$ cat src/rtl/fetch_queue_stage.sv
// fetch_queue_stage: RV32 fetch front end issuing in-order word requests, tagging them with
// their PCs and buffering responses for decode. Define FETCH_PERF_CNT_EN for perf counters.
module fetch_queue_stage #(
  parameter int unsigned DEPTH    = 4,
  parameter logic [31:0] RESET_PC = 32'h0000_0000
) (
  input  logic        clk,
  input  logic        reset,
  output logic        imem_req_valid,
  output logic [31:0] imem_req_addr,
  input  logic        imem_req_ready,
  input  logic        imem_resp_valid,
  input  logic [31:0] imem_resp_data,
  output logic        out_valid,
  output logic [31:0] out_inst,
  output logic [31:0] out_pc,
  input  logic        out_ready,
  input  logic        redirect_valid,
  input  logic [31:0] redirect_pc,
  input  logic        halt
`ifdef FETCH_PERF_CNT_EN
  ,
  output logic [31:0] perf_fetched,
  output logic [31:0] perf_stall,
  output logic [31:0] perf_flushed
`endif
);
  localparam int AW = $clog2(DEPTH);
  localparam int CW = AW + 1;
  localparam logic [CW:0] DEPTH_W = (CW+1)'(DEPTH);

  logic [31:0]   fetch_pc;
  logic [CW-1:0] outstanding, drop, count;
  logic [AW-1:0] tag_wr, tag_rd, q_wr, q_rd;
  logic [31:0]   tag_mem  [DEPTH];
  logic [31:0]   inst_mem [DEPTH];
  logic [31:0]   pc_mem   [DEPTH];
  logic [31:0]   head_inst, head_pc;

  logic          accept, resp, push, pop;
  logic [CW:0]   in_use;
  logic [CW-1:0] outstanding_next, drop_next, count_after_pop, count_next;
  logic [AW-1:0] q_rd_after_pop;
  logic [31:0]   tag_pc, head_inst_next, head_pc_next, fetch_pc_next;

  always_comb begin
    in_use          = {1'b0, outstanding} + {1'b0, count};
    imem_req_valid  = !reset && !halt && !redirect_valid && (in_use < DEPTH_W);
    imem_req_addr   = fetch_pc;
    out_valid       = (count != '0);
    out_inst        = head_inst;
    out_pc          = head_pc;

    accept          = imem_req_valid && imem_req_ready;
    // A response with nothing outstanding is illegal and simply ignored.
    resp            = imem_resp_valid && (outstanding != '0);
    push            = resp && (drop == '0) && !redirect_valid;
    pop             = out_valid && out_ready;
    tag_pc          = tag_mem[tag_rd];

    outstanding_next = outstanding + CW'(accept) - CW'(resp);
    count_after_pop  = count - CW'(pop);
    q_rd_after_pop   = q_rd + AW'(pop);

    drop_next      = drop - CW'(resp && (drop != '0));
    count_next     = count_after_pop + CW'(push);
    fetch_pc_next  = accept ? fetch_pc + 32'd4 : fetch_pc;
    head_inst_next = head_inst;
    head_pc_next   = head_pc;

    if (redirect_valid) begin
      // Everything still in flight becomes stale, including requests already being dropped.
      drop_next     = outstanding_next;
      count_next    = '0;
      fetch_pc_next = redirect_pc & 32'hFFFF_FFFC;
    end else if (count_after_pop != '0) begin
      head_inst_next = inst_mem[q_rd_after_pop];
      head_pc_next   = pc_mem[q_rd_after_pop];
    end else if (push) begin
      head_inst_next = imem_resp_data;
      head_pc_next   = tag_pc;
    end
  end

  always_ff @(posedge clk) begin
    if (reset) begin
      fetch_pc    <= RESET_PC;
      outstanding <= '0;
      drop        <= '0;
      count       <= '0;
      tag_wr      <= '0;
      tag_rd      <= '0;
      q_wr        <= '0;
      q_rd        <= '0;
      head_inst   <= '0;
      head_pc     <= '0;
    end else begin
      fetch_pc    <= fetch_pc_next;
      outstanding <= outstanding_next;
      drop        <= drop_next;
      count       <= count_next;
      tag_wr      <= tag_wr + AW'(accept);
      tag_rd      <= tag_rd + AW'(resp);
      q_wr        <= redirect_valid ? '0 : q_wr + AW'(push);
      q_rd        <= redirect_valid ? '0 : q_rd_after_pop;
      head_inst   <= head_inst_next;
      head_pc     <= head_pc_next;
    end
  end

  // Storage arrays carry no reset; occupancy is tracked by the pointers and counters.
  always_ff @(posedge clk) begin
    if (accept) tag_mem[tag_wr] <= fetch_pc;
    if (push) begin
      inst_mem[q_wr] <= imem_resp_data;
      pc_mem[q_wr]   <= tag_pc;
    end
  end

  always_ff @(posedge clk)
    if (!reset) assert (!(imem_resp_valid && (outstanding == '0)));

`ifdef FETCH_PERF_CNT_EN
  always_ff @(posedge clk) begin
    if (reset) begin
      perf_fetched <= '0;
      perf_stall   <= '0;
      perf_flushed <= '0;
    end else begin
      perf_fetched <= perf_fetched + 32'(pop);
      perf_stall   <= perf_stall + 32'(out_ready && !out_valid);
      perf_flushed <= perf_flushed + 32'(resp && !push)
                    + (redirect_valid ? 32'(count_after_pop) : 32'd0);
    end
  end
`endif
endmodule

$ cat config.mk
export PLATFORM = ihp-sg13g2
export DESIGN_NAME = fetch_queue_stage
export DESIGN_NICKNAME = d
export VERILOG_FILES = /design/src/rtl/fetch_queue_stage.sv
export SDC_FILE = /design/constraint.sdc
export NUM_CORES = 1
export LEC_CHECK = 0
export ABC_AREA = 0
export BUFFER_PORTS_ARGS = -buffer_cell sg13g2_buf_2
export CAP_MARGIN = 30
export CELL_PAD_IN_SITES_DETAIL_PLACEMENT = 1
export CELL_PAD_IN_SITES_GLOBAL_PLACEMENT = 2
export CORE_AREA = 24 24 288 396
export DETAILED_ROUTE_END_ITERATION = 12
export DIE_AREA = 0 0 312 420
export PLACE_DENSITY = 0.83
export SLEW_MARGIN = 10
export SYNTH_ARGS = -nofsm -noshare
export SYNTH_HDL_FRONTEND = slang
export SYNTH_SLANG_ARGS = --single-unit
$ cat constraint.sdc
create_clock -name clk -period 2.7 [get_ports clk]
set_input_delay 0.54 -clock clk [delete_from_list [all_inputs] [get_ports clk]]
set_output_delay 0.54 -clock clk [all_outputs]
set_load 0.005 [all_outputs]
# ---- After elaboration in Yosys (flattened, before gate mapping)
# Memory sizes are Yosys's and may differ from the RTL's. A register that Yosys moved wholly into a read port is not among the register bits.
# Index checks and enable logic that the tools add are counted.
dict set report classes {
  addsub 11
  multipliers 0
  div_mod_pow 0
  magnitude_cmp 1
  n_eq_ne 0
  n_shift 0
  mux 12
  n_bitwise 1
  reduce_logical 21
}
# op n
set ops {}
lappend ops {{2-to-1 mux 32 bit} 6}
lappend ops {{adder 32 x 3 -> 32 bit, second input constant} 1}
lappend ops {{nonzero test 3 bit} 4}
lappend ops {{logical AND 1 bit} 9}
lappend ops {{subtractor 3 x 1 -> 3 bit} 3}
lappend ops {{adder 2 x 1 -> 2 bit} 4}
lappend ops {{adder 3 x 1 -> 3 bit} 2}
lappend ops {{adder 3 x 3 -> 4 bit} 1}
lappend ops {{less-than comparator 4 x 3 -> 1 bit, second input constant} 1}
lappend ops {{2-to-1 mux 1 bit} 4}
lappend ops {{nonzero test 2 bit} 2}
lappend ops {{zero test 1 bit} 3}
lappend ops {{zero test 3 bit} 1}
lappend ops {{2-to-1 mux 3 bit} 1}
lappend ops {{2-to-1 mux 2 bit} 1}
lappend ops {{AND reduction 2 bit} 1}
lappend ops {{OR reduction 2 bit} 1}
lappend ops {{inverter 1 bit} 1}
dict set report totals {
  reg_bits 113
  latch_bits 0
  ramBits 384
  romBits 0
  inputBits 71
  output_inout_bits 98
  wordCells 60
  n_memories 3
}
# memory words word_bits read_ports rd_clocked_by_memory_dff write_ports line
set mem_list {}
lappend mem_list {inst_mem 4 32 1 0 1 36} ;# logic [31:0] inst_mem [DEPTH];
lappend mem_list {pc_mem 4 32 1 0 1 37} ;# logic [31:0] pc_mem [DEPTH];
lappend mem_list {tag_mem 4 32 1 1 1 35} ;# logic [31:0] tag_mem [DEPTH];

# ---- Longest topological paths before layout
# Gate-level depths: netlist (run 1).
dict set report logic_depth {
  ltp_word 8
  depth_mapped 11
  mapped_depth_nobuf 6
}

# ---- Worst setup path before layout (run 1)
# No wires, ideal clock.
dict set report synth_timing {
  path_type {input -> register}
  startpoint {input redirect_valid}
  endpoint {memory tag_mem[2][17]}
  setup_ps 122
  arrival_ps 1589
  t_required_ps 2578
  setup_slack_ps 989
  stages 10
  n_path_buf 5
  cell_sequence {buf_4 -> or2_1 -> buf_4 -> or3_1 -> buf_4 -> nor2_2 -> and3_1 -> buf_4 -> buf_8 -> mux2_1}
}
dict set report synth_between {
  elab_chain_cells 6
}
# item line
set synth_lines {}
lappend synth_lines {{from (decl)} 18} ;# input logic redirect_valid,
lappend synth_lines {{zero test 1 bit} 48} ;# imem_req_valid = !reset && !halt && !redirect_valid && (in_use < DEPTH_W);
lappend synth_lines {{logical AND 1 bit (2 in a row)} 48}
lappend synth_lines {{logical AND 1 bit} 54} ;# accept = imem_req_valid && imem_req_ready;
lappend synth_lines {{2-to-1 mux 1 bit} 113} ;# if (accept) tag_mem[tag_wr] <= fetch_pc;
lappend synth_lines {{2-to-1 mux 1 bit (not written as such)} 113}
lappend synth_lines {{to (decl)} 35}
# Every way passes these cells.

# ---- Final worst setup path (run 1)
dict set report layout_timing {
  startpoint {input redirect_valid}
  endpoint {memory pc_mem[1][23]}
}
dict set report layout_between {
  elab_chain_cells 4
}
# item line
set layout_lines {}
lappend layout_lines {{zero test 1 bit} 57} ;# push = resp && (drop == '0) && !redirect_valid;
lappend layout_lines {{logical AND 1 bit} 57}
lappend layout_lines {{2-to-1 mux 1 bit} 114} ;# if (push) begin
lappend layout_lines {{2-to-1 mux 1 bit (not written as such)} 116} ;# pc_mem[q_wr] <= tag_pc;
lappend layout_lines {{to (decl)} 37}
# Every way passes these cells.

==> flow_metrics.tcl, run 1 <==
set metrics [dict create \
    outcome "complete, but fails checks" \
    violations "fanout limit" \
    drv_fanout 1 \
    ff2ff_setup_slack_ps 730 \
    routed_wl_um 87900 \
    multiInputGateArea_um2 15800 \
    postSynthAreaPerCell_um2 20.0 \
    drtIter0Drc 707 \
    dp_slack_ps 275 \
    ys_ff_latch 477 \
    fin_area_um2 50900 \
    worstSetupPathType "in -> reg" \
    r2r_cells 7 \
    holdWs_ps 299 \
    postPlaceCellArea_um2 47200 \
    gp_congestion 0.520 \
    gr-usage-metal4 0.00116 \
    place_hpwl_um 68500 \
    cts_num_sinks 477 \
    drive_gt1_frac 0.103 \
    start_util 0.449 \
    crit_slowest_cell "nor4_2" \
    finalCriticalPeriod_ps 2040 \
    grt_overflow_total 0 \
    clk_latency_ps 320 \
    worst_slew_pin_slew_ps 510 \
    numCtsBuffers 77 \
    drc 0 \
    cts_resized 0 \
    yosysSeqAreaShare 0.538 \
    cp_top_family "simple AND/OR/NAND/NOR gates" \
    use_metal3 0.129 \
    vias 16700 \
    tap_cells 0 \
    maxSlewViolCount 0 \
    rr_endpoint "pc_mem[1][23]$_DFFE_PP_" \
    routed_via_density 5.84 \
    diodes 0 \
    path_cells "buf_2 -> buf_1 -> nor4_2 -> nand2_1 -> nor2_1 -> buf_2 -> buf_1 -> mux2_1" \
    drt.antenna.violating_nets 0 \
    arrival_ps 2240 \
    fin_total_pwr_mw 18.2 \
    postCtsSetupBuffers 0 \
    syn_area_um2 43400 \
    die_w_um 312 \
    holdPathStages 2 \
    first_pass_iters 4 \
    yosysUniqueCellTypes 39 \
    cp.depth 8 \
    grt_max_degree 17 \
    cts_root_buf "buf_16" \
    end_kind "flip-flop" \
    start_kind "primary input" \
    required_ps 2900 \
    holdCritStartpoint "inst_mem[0][2]$_DFFE_PP_" \
    htree_num_levels 4 \
    wl_per_cell_um 30.7 \
    core_area_um2 96800 \
    fillerInstances 6154 \
    rsz0062_at_grt "no" \
    setup_tns_ps 0 \
    use_metal2 0.228 \
    portBuffers 162 \
    die-area_um2 131000 \
    max_cap_violations 0 \
    cts_tree "done" \
    die_y_um 420 \
    peakVddDrop_mv 6.01 \
    hold_path.class "reg -> reg" \
    track_usage 0.0872 \
    ctsHoldBuffers 0 \
    p_per_area_nw_per_um2 358 \
    setup_slack_ps 657 \
    syn-instance-count 2168 \
    finalCritPeriodShare 0.757 \
    ys_warn_count 1 \
    relSlewSlack 0.796 \
    grt_first_pass_wirelength_um 135000 \
    cp_num_buf_inv 4 \
    regArea_um2 23400 \
    finalHoldViolCount 0 \
    p_leak_nw 2900 \
    r2r-start "outstanding[0]$_SDFF_PP0_" \
    slowest_delay_ps 360 \
    std_cell_rows 97 \
    critPathMaxFanout 8 \
    setup_violations 0 \
    io_pins 169 \
    syn2layout_area_growth_pct 17.3 \
    grt_pass1_vias 18200 \
    finalNetCount 2932 \
    clk_pin_slew_ps 20 \
    clockBufferDepth 3 \
    antenna_found_initial 0 \
    finClkSkew_ps 7.66 \
    min_to "inst_mem[0][2]$_DFFE_PP_" \
    top_usage_layer "Metal2" \
    fmax_mhz 490 \
]
how the worst max path moves through the flow:
stage	startpoint	to	slack [ps]
after floorplan	redirect_valid	tag_mem[2][17]$_DFFE_PP_	990
after global placement	redirect_valid	pc_mem[1][23]$_DFFE_PP_	300
after detailed placement	redirect_valid	pc_mem[1][27]$_DFFE_PP_	280
after CTS	redirect_valid	pc_mem[1][23]$_DFFE_PP_	650
after global routing	outstanding[0]$_SDFF_PP0_	pc_mem[1][24]$_DFFE_PP_	520
final	redirect_valid	pc_mem[1][23]$_DFFE_PP_	660
cell usage after synthesis, drive strengths merged:
cell,n,share of area
nor3,88,0.019
nor2,33,0.0056
dfrbpq,477,0.54
tielo,1,0.00017
and2,71,0.015
a22oi,21,0.0052
nand4,15,0.0038
and4,6,0.0020
nand3,20,0.0042
or3,2,0.00058
xnor2,12,0.0040
a221oi,66,0.022
a21oi,95,0.020
o21ai,91,0.019
a21o,4,0.0012
mux4,30,0.026
or2,9,0.0019
nor4,78,0.020
nand2,147,0.025
buf,280,0.072
inv,198,0.025
mux2,379,0.16
nor2b,18,0.0038
tiehi,1,0.00017
nand2b,5,0.0012
xor2,3,0.0010
and3,9,0.0026
or4,4,0.0013
nand3b,5,0.0015
cell type report:
| type | instances | area share |
|---|---|---|
| sequential | 477 | 0.459 |
| multi-input combinational | 1211 | 0.311 |
| clock buffer | 82 | 0.0726 |
| tie | 481 | 0.0685 |
| timing repair buffer | 415 | 0.0681 |
| inverter | 198 | 0.0213 |
power by group:
part / switching (mW) / internal (mW) / total [mW]
registers: 0.152 / 10.4 / 10.6
clock network: 2.16 / 4.38 / 6.54
logic: 0.629 / 0.478 / 1.11
total: 2.94 / 15.3 / 18.2
per-stage QoR:
stage	util	std cells
floorplan	-	2647
global route	0.526	2864
CTS	0.526	2864
finish	0.526	2864
detailed placement	0.488	2782
global placement	0.488	2782
placed cells by master, fill, tap and decap left out:
| master | count |
|---|---|
| a21o_1 | 4 |
| a21oi_1 | 94 |
| a21oi_2 | 1 |
| a221oi_1 | 66 |
| a22oi_1 | 21 |
| and2_1 | 71 |
| and3_1 | 9 |
| and4_1 | 6 |
| buf_1 | 214 |
| buf_16 | 81 |
| buf_2 | 189 |
| buf_4 | 9 |
| buf_8 | 4 |
| dfrbpq_1 | 477 |
| inv_1 | 197 |
| inv_4 | 1 |
| mux2_1 | 379 |
| mux4_1 | 30 |
| nand2_1 | 147 |
| nand2b_1 | 4 |
| nand2b_2 | 1 |
| nand3_1 | 20 |
| nand3b_1 | 5 |
| nand4_1 | 15 |
| nor2_1 | 32 |
| nor2_2 | 1 |
| nor2b_1 | 18 |
| nor3_1 | 83 |
| nor3_2 | 5 |
| nor4_1 | 75 |
| nor4_2 | 3 |
| o21ai_1 | 91 |
| or2_1 | 9 |
| or3_1 | 2 |
| or4_1 | 4 |
| tiehi | 477 |
| tielo | 4 |
| xnor2_1 | 12 |
| xor2_1 | 3 |
state kept, by name, summed over array words and instances, names as in the netlist:
register	flops
count	3
q_wr	2
drop	3
inst_mem	128
out_inst	32
q_rd	2
tag_rd	2
out_pc	30
tag_wr	2
outstanding	3
pc_mem	120
tag_mem	120
imem_req_addr	30
per-layer routing:
layer	share of wire	wire length, µm	up-vias
Metal4	0.017	1530	0
Metal3	0.41	36200	207
Metal1	-	-	8767
Metal5	0	0	-
Metal2	0.57	50200	7746
worst register-to-register path, delay by kind of cell, from the launching register on:
family	cells	stage delay, ps
simple gates	4	890
buf+inv	2	480
flops	1	270
mux	1	210
kinds of logic (layout without fill, tap and decap cells):
family / Yosys count / in the layout / synth area share
AND/OR/NAND/NOR: 510 / 510 / 0.107
buffers and inverters: 478 / 695 / 0.0973
flip-flops: 477 / 477 / 0.538
multiplexers: 409 / 409 / 0.185
AO/OA/AOI/OAI: 277 / 277 / 0.0674
XOR/XNOR: 15 / 15 / 0.00501
other: 2 / 481 / 0.000334
No activity file was read; power rests on OpenSTA's default activity.
==> run 2, diff against run 1 <==
- CORE_AREA: 24 24 288 396 -> 24 24 308 423
- DIE_AREA: 0 0 312 420 -> 0 0 332 447
- PLACE_DENSITY: 0.83 -> 0.76
- clock period: 2.7 -> 1.7 ns (I/O delays scaled with it)
==> run 2 against run 1 <==
The flow still finishes with violations (fanout limit). Clock power increased by 59%. Critical path depth decreased by 1. Worst setup slack got worse by 560 ps. Highest routed layer unchanged.
==> flow_metrics.tcl, run 2 (synthesis results as in run 1) <==
set metrics [dict create \
    outcome "complete, but fails checks" \
    violations "fanout limit" \
    rsz0062_at_grt "yes" \
    slowest_delay_ps 180 \
    metal2_length_um 51700 \
    arrival_ps 1260 \
    htree_num_levels 4 \
    finClkSkew_ps 6.98 \
    holdPathStages 3 \
    gp_congestion 0.519 \
    tap_cells 0 \
    diodes 0 \
    stdcell_count 2923 \
    std_cell_rows 104 \
    crit_slowest_cell "dfrbpq_1" \
    antenna_found_initial 1 \
    grt_first_pass_wirelength_um 137000 \
    worstSetupPathType "reg -> out" \
    wl_per_cell_um 30.7 \
    max_cap_violations 0 \
    end_kind "output pin" \
    p_seq_frac 0.578 \
    required_ps 1360 \
    utilization 0.470 \
    p_leak_nw 3760 \
    fmax_mhz 624 \
    final_cell_mix "tiehi, dfrbpq_1, mux2_1" \
    numCtsBuffers 77 \
    r2r_cells 7 \
    comb_power_share 0.062 \
    die_y_um 447 \
    holdCritStartpoint "redirect_pc[12]" \
    grt_pass1_vias 18400 \
    largest_registers "inst_mem x128, pc_mem x120, tag_mem x120" \
    maxSlewViolCount 0 \
    min_to "imem_req_addr[12]$_SDFFE_PP0P_" \
    relSlewSlack 0.860 \
    drive_gt1_frac 0.140 \
    die-area_um2 148000 \
    grt_overflow_total 0 \
    routed_via_density 5.71 \
    clk_pin_slew_ps 30 \
    finalNetCount 2991 \
    holdWs_ps 197 \
    first_pass_iters 4 \
    top_register "inst_mem" \
    peakVddDrop_mv 4.98 \
    finalCriticalPeriod_ps 1600 \
    drc 0 \
    critPathMaxFanout 7 \
    rr_endpoint "out_pc[5]$_SDFFE_PP0P_" \
    cts_root_buf "buf_16" \
    portBuffers 162 \
    startpoint "outstanding[0]$_SDFF_PP0_" \
    grt_max_degree 17 \
    place_hpwl_um 70000 \
    cts_num_sinks 477 \
    ff2ff_setup_slack_ps 110 \
    cts_tree "done" \
    start_util 0.389 \
    track_usage 0.0782 \
    largest_reg_flops 128 \
    worst_slew_pin_slew_ps 352 \
    dr_wl_metal4_um 837 \
    switching_power_mw 4.70 \
    core_area_um2 112000 \
    syn2layout_area_growth_pct 20.6 \
    vias 16700 \
    dpl.cell_count 2838 \
    setup_tns_ps 0 \
    io_pins 169 \
    setup_violations 0 \
    p_clk_frac 0.360 \
    hold_path.class "in -> reg" \
    path_cells "buf_4 -> a22oi_1 -> nor2_2 -> buf_4 -> buf_2 -> nor4_2 -> buf_2" \
    finalCritPeriodShare 0.943 \
    clockBufferDepth 3 \
    die_w_um 332 \
    layout_commonest_cell "tiehi" \
    routed_wl_um 89800 \
    drv_fanout 1 \
    start_kind "flip-flop" \
    p_int_mw 24.3 \
    p_sw_frac 0.162 \
    drt.antenna.violating_nets 0 \
    r2r-start "count[2]$_SDFF_PP0_" \
    finalHoldViolCount 0 \
    clk_latency_ps 320 \
    p_per_area_nw_per_um2 553 \
    drtIter0Drc 740 \
    wl_metal3_um 37200 \
]
-- run 2: changes by cell type in the layout (fill, tap and decap cells not counted) --
cell,previous run,this run
nor4_2,3,11
buf_8,4,47
dfrbpq_2,0,1
buf_1,214,170
nor2_1,32,30
buf_2,189,227
nor4_1,75,67
dfrbpq_1,477,476
buf_4,9,31
nor2_2,1,3
-- run 2: power groups by stage --
stage / logic [mW] / registers, mW / clock network (mW)
6_report: 1.80 / 16.8 / 10.4
5_1_grt: 2.03 / 16.8 / 11.0
4_1_cts: 1.80 / 16.8 / 10.6
3_5_place_dp: 1.78 / 16.9 / 0
3_3_place_gp: 1.73 / 16.9 / 0
2_1_floorplan: 1.36 / 16.8 / 0
-- run 2: cell type report --
type	count	area (µm²)
fill	7236	59100
sequential	477	23400
multi-input combinational	1211	15900
timing repair buffer	474	4830
clock buffer	82	3700
tie	481	3490
inverter	198	1080
-- run 2: what timing repair did --
item / 4_1_cts / 5_1_grt
cloned: 0 / 0
setup buffers: 0 / 3
setup endpoints to repair: 1 / 33
resized for setup: 5 / 14
pin swaps: 0 / 4
hold buffers: 0 / 0
-- run 2: worst max-delay path by stage --
stage / slack (ps) / to
after floorplan: 190 / tag_mem[2][17]$_DFFE_PP_
after global placement: -20 / out_pc[5]$_SDFFE_PP0P_
after detailed placement: -30 / out_pc[5]$_SDFFE_PP0P_
after CTS: 10 / imem_req_valid
after global routing: -20 / imem_req_valid
final: 100 / imem_req_valid
-- run 2: metal layers --
layer / track usage / up-vias / share of wire
Metal5: 0 / - / 0
Metal4: 0.000198 / 0 / 0.0093
Metal3: 0.117 / 133 / 0.41
Metal2: 0.204 / 7687 / 0.58
Metal1: - / 8874 / -
-- run 2: through the flow --
step	setup WS (ps)	cell area, µm²	power, mW
global route	-19.5	52400	29.8
detailed placement	-33.6	48600	18.7
finish	96.5	52400	29.0
global placement	-19.5	48600	18.6
CTS	13.3	52300	29.2
floorplan	189	46900	18.2
-- run 2: critical path: cells and delay by family, from the launching register on --
family	cells	cell delay (ps)
and+or+nand+nor	2	220
DFF	1	180
buffers and inverters	4	410
AOI/OAI and AO/OA	1	120
==> run 3, diff against run 2 <==
--- a/config.mk
+++ b/config.mk
@@ -7,12 +7,13 @@
 export LEC_CHECK = 0
 export ABC_AREA = 0
-export BUFFER_PORTS_ARGS = -buffer_cell sg13g2_buf_2
 export CAP_MARGIN = 30
 export CELL_PAD_IN_SITES_DETAIL_PLACEMENT = 1
 export CELL_PAD_IN_SITES_GLOBAL_PLACEMENT = 2
-export CORE_AREA = 24 24 308 423
+export CORE_AREA = 24 24 301 414
 export DETAILED_ROUTE_END_ITERATION = 12
-export DIE_AREA = 0 0 332 447
+export DIE_AREA = 0 0 325 438
+export DONT_BUFFER_PORTS = 1
 export PLACE_DENSITY = 0.76
+export RECOVER_POWER = 100
 export SLEW_MARGIN = 10
 export SYNTH_ARGS = -nofsm -noshare
==> constraint.sdc (replaced) <==
create_clock -name clk -period 1.7 [get_ports clk]
set_input_delay 0.34 -clock clk [delete_from_list [all_inputs] [get_ports clk]]
set_output_delay 0.34 -clock clk [all_outputs]
set_load 0.02 [all_outputs]
==> run 3 against run 2 <==
The run still ends with fanout limit unresolved. Die area is 4.1% lower. Non-clock buffer count is 191 lower. Critical path type is now reg -> reg. Global-route usage is 0.12 points higher. Count of clock-buffer cells in the layout stayed put. Sequential cell count stayed put. Register-to-register slack hardly changed. Largest power group unchanged. Clock power hardly changed. Fmax is 1.1% higher. Power is 0.58% lower. Design area is 4.2% lower. Cell count is 6.5% lower. Largest cell class unchanged. Combinational power is 10% lower.
==> flow_metrics.tcl, run 3 (synthesis results as in run 1) <==
set metrics [dict create \
    drv_fanout 1 \
    required_ps 1900 \
    io_pins 169 \
    track_usage 0.0794 \
    gp_congestion 0.509 \
    numCtsBuffers 77 \
    arrival_ps 1780 \
    antenna_found_initial 0 \
    std_cell_rows 102 \
    cts_root_buf "buf_16" \
    hold_path.class "in -> reg" \
    drtIter0Drc 721 \
    ff2ff_setup_slack_ps 110 \
    place_hpwl_um 67000 \
    outcome "complete, but fails checks" \
    htree_num_levels 4 \
    wl_metal3_um 36900 \
    die-area_um2 142000 \
    switching_power_mw 4.63 \
    drive_gt1_frac 0.0663 \
    top_register "inst_mem" \
    metal2_length_um 49000 \
    grt_overflow_total 0 \
    diodes 0 \
    vias 16200 \
    clockBufferDepth 3 \
    finalCritPeriodShare 0.933 \
    ctsHoldBuffers 0 \
    holdWs_ps 78.4 \
    drt.antenna.violating_nets 0 \
    fin_area_um2 50200 \
    p_leak_nw 3580 \
    utilization 0.470 \
    max_cap_violations 0 \
    core_area_um2 107000 \
    finalCriticalPeriod_ps 1590 \
    routed_wl_um 86800 \
    die_w_um 325 \
    clk_pin_slew_ps 30 \
    largest_reg_flops 128 \
    p_seq_frac 0.583 \
    critPathMaxFanout 8 \
    postPlaceCellArea_um2 46600 \
    start_util 0.407 \
    dpl.cell_count 2648 \
    stdcell_count 2732 \
    cts_tree "done" \
    drc 0 \
    peakVddDrop_mv 13.7 \
    finClkSkew_ps 9.00 \
    wl_per_cell_um 31.8 \
    p_sw_frac 0.161 \
    rsz0062_at_grt "no" \
    p_int_mw 24.2 \
    relSlewSlack 0.863 \
    die_y_um 438 \
    maxSlewViolCount 0 \
    grt_first_pass_wirelength_um 132000 \
    end_kind "flip-flop" \
    p_per_area_nw_per_um2 574 \
    first_pass_iters 4 \
    p_clk_frac 0.361 \
    final_cell_mix "dfrbpq_1, tiehi, mux2_1" \
    finalHoldViolCount 0 \
    routed_via_density 5.93 \
    setup_tns_ps 0 \
    tap_cells 0 \
    worst_slew_pin_slew_ps 344 \
    fmax_mhz 631 \
    largest_registers "inst_mem x128, pc_mem x120, tag_mem x120" \
    dr_wl_metal4_um 788 \
    grt_max_degree 98 \
    clk_latency_ps 330 \
    cts_num_sinks 477 \
    comb_power_share 0.056 \
    finalNetCount 2800 \
    violations "fanout limit" \
    setup_violations 0 \
    start_kind "flip-flop" \
    worstSetupPathType "reg -> reg" \
    syn2layout_area_growth_pct 15.6 \
    portBuffers 0 \
    grt_pass1_vias 17800 \
]
run 3: cell types whose count changed in the layout (fill, tap and decap cells not counted), moves of 6 or more:
cell,previous run,this run
buf_2,227,40
buf_1,170,199
buf_4,31,14
buf_8,47,31
nor4_1,67,73
nor4_2,11,5
run 3: per-layer routing:
metal | GRT usage | part of all wire
Metal4 | 0.000328 | 0.0091
Metal5 | 0 | 0.00022
Metal2 | 0.202 | 0.56
Metal3 | 0.123 | 0.43
run 3: repair_timing:
| action | in CTS | in global routing |
|---|---|---|
| gates resized for setup | 1 | 6 |
| setup endpoints to repair | 1 | 34 |
| setup buffers | 2 | 1 |
| pin swaps | 1 | 2 |
run 3: worst paths after layout:
| kind | start | endpoint | cells after the start |
|---|---|---|---|
| max | count[1]$_SDFF_PP0_ | tag_mem[1][4]$_DFFE_PP_ | 9 |
| min | reset | imem_req_addr[20]$_SDFFE_PP0P_ | 1 |
| max reg2reg | count[1]$_SDFF_PP0_ | tag_mem[1][4]$_DFFE_PP_ | 9 |
| min reg2reg | inst_mem[0][27]$_DFFE_PP_ | inst_mem[0][27]$_DFFE_PP_ | 2 |
run 3: power groups by stage:
stage | Combinational [mW] | Sequential, mW | Clock [mW]
after floorplan | 1.36 | 16.8 | 0
after global placement | 1.55 | 16.9 | 0
after detailed placement | 1.61 | 16.9 | 0
after CTS | 1.62 | 16.8 | 10.5
after global routing | 1.83 | 16.9 | 11.0
final | 1.62 | 16.8 | 10.4
run 3: area by class of cell:
type / count / area, µm²
multi-input cells: 1211 / 15900
fillers: 6910 / 56600
clock buffers: 82 / 3700
flip-flops and latches: 477 / 23400
repair buffers: 283 / 2720
inverters: 198 / 1080
tie cells: 481 / 3490
run 3: stage by stage:
step / setup WS, ps / power [mW]
6_report: 114 / 28.8
5_1_grt: 2.11 / 29.7
4_1_cts: 35.6 / 29.0
3_5_place_dp: 32.4 / 18.5
3_3_place_gp: 84.7 / 18.5
2_1_floorplan: 189 / 18.2
run 3: worst max-delay path: stages, from the launching register on:
cell	delay [ps]
dfrbpq_1	190
buf_1	160
a22oi_1	160
nor2_2	80
buf_1	140
nor2_2	120
nand3b_1	150
buf_8	130
buf_2	150
mux2_1	170
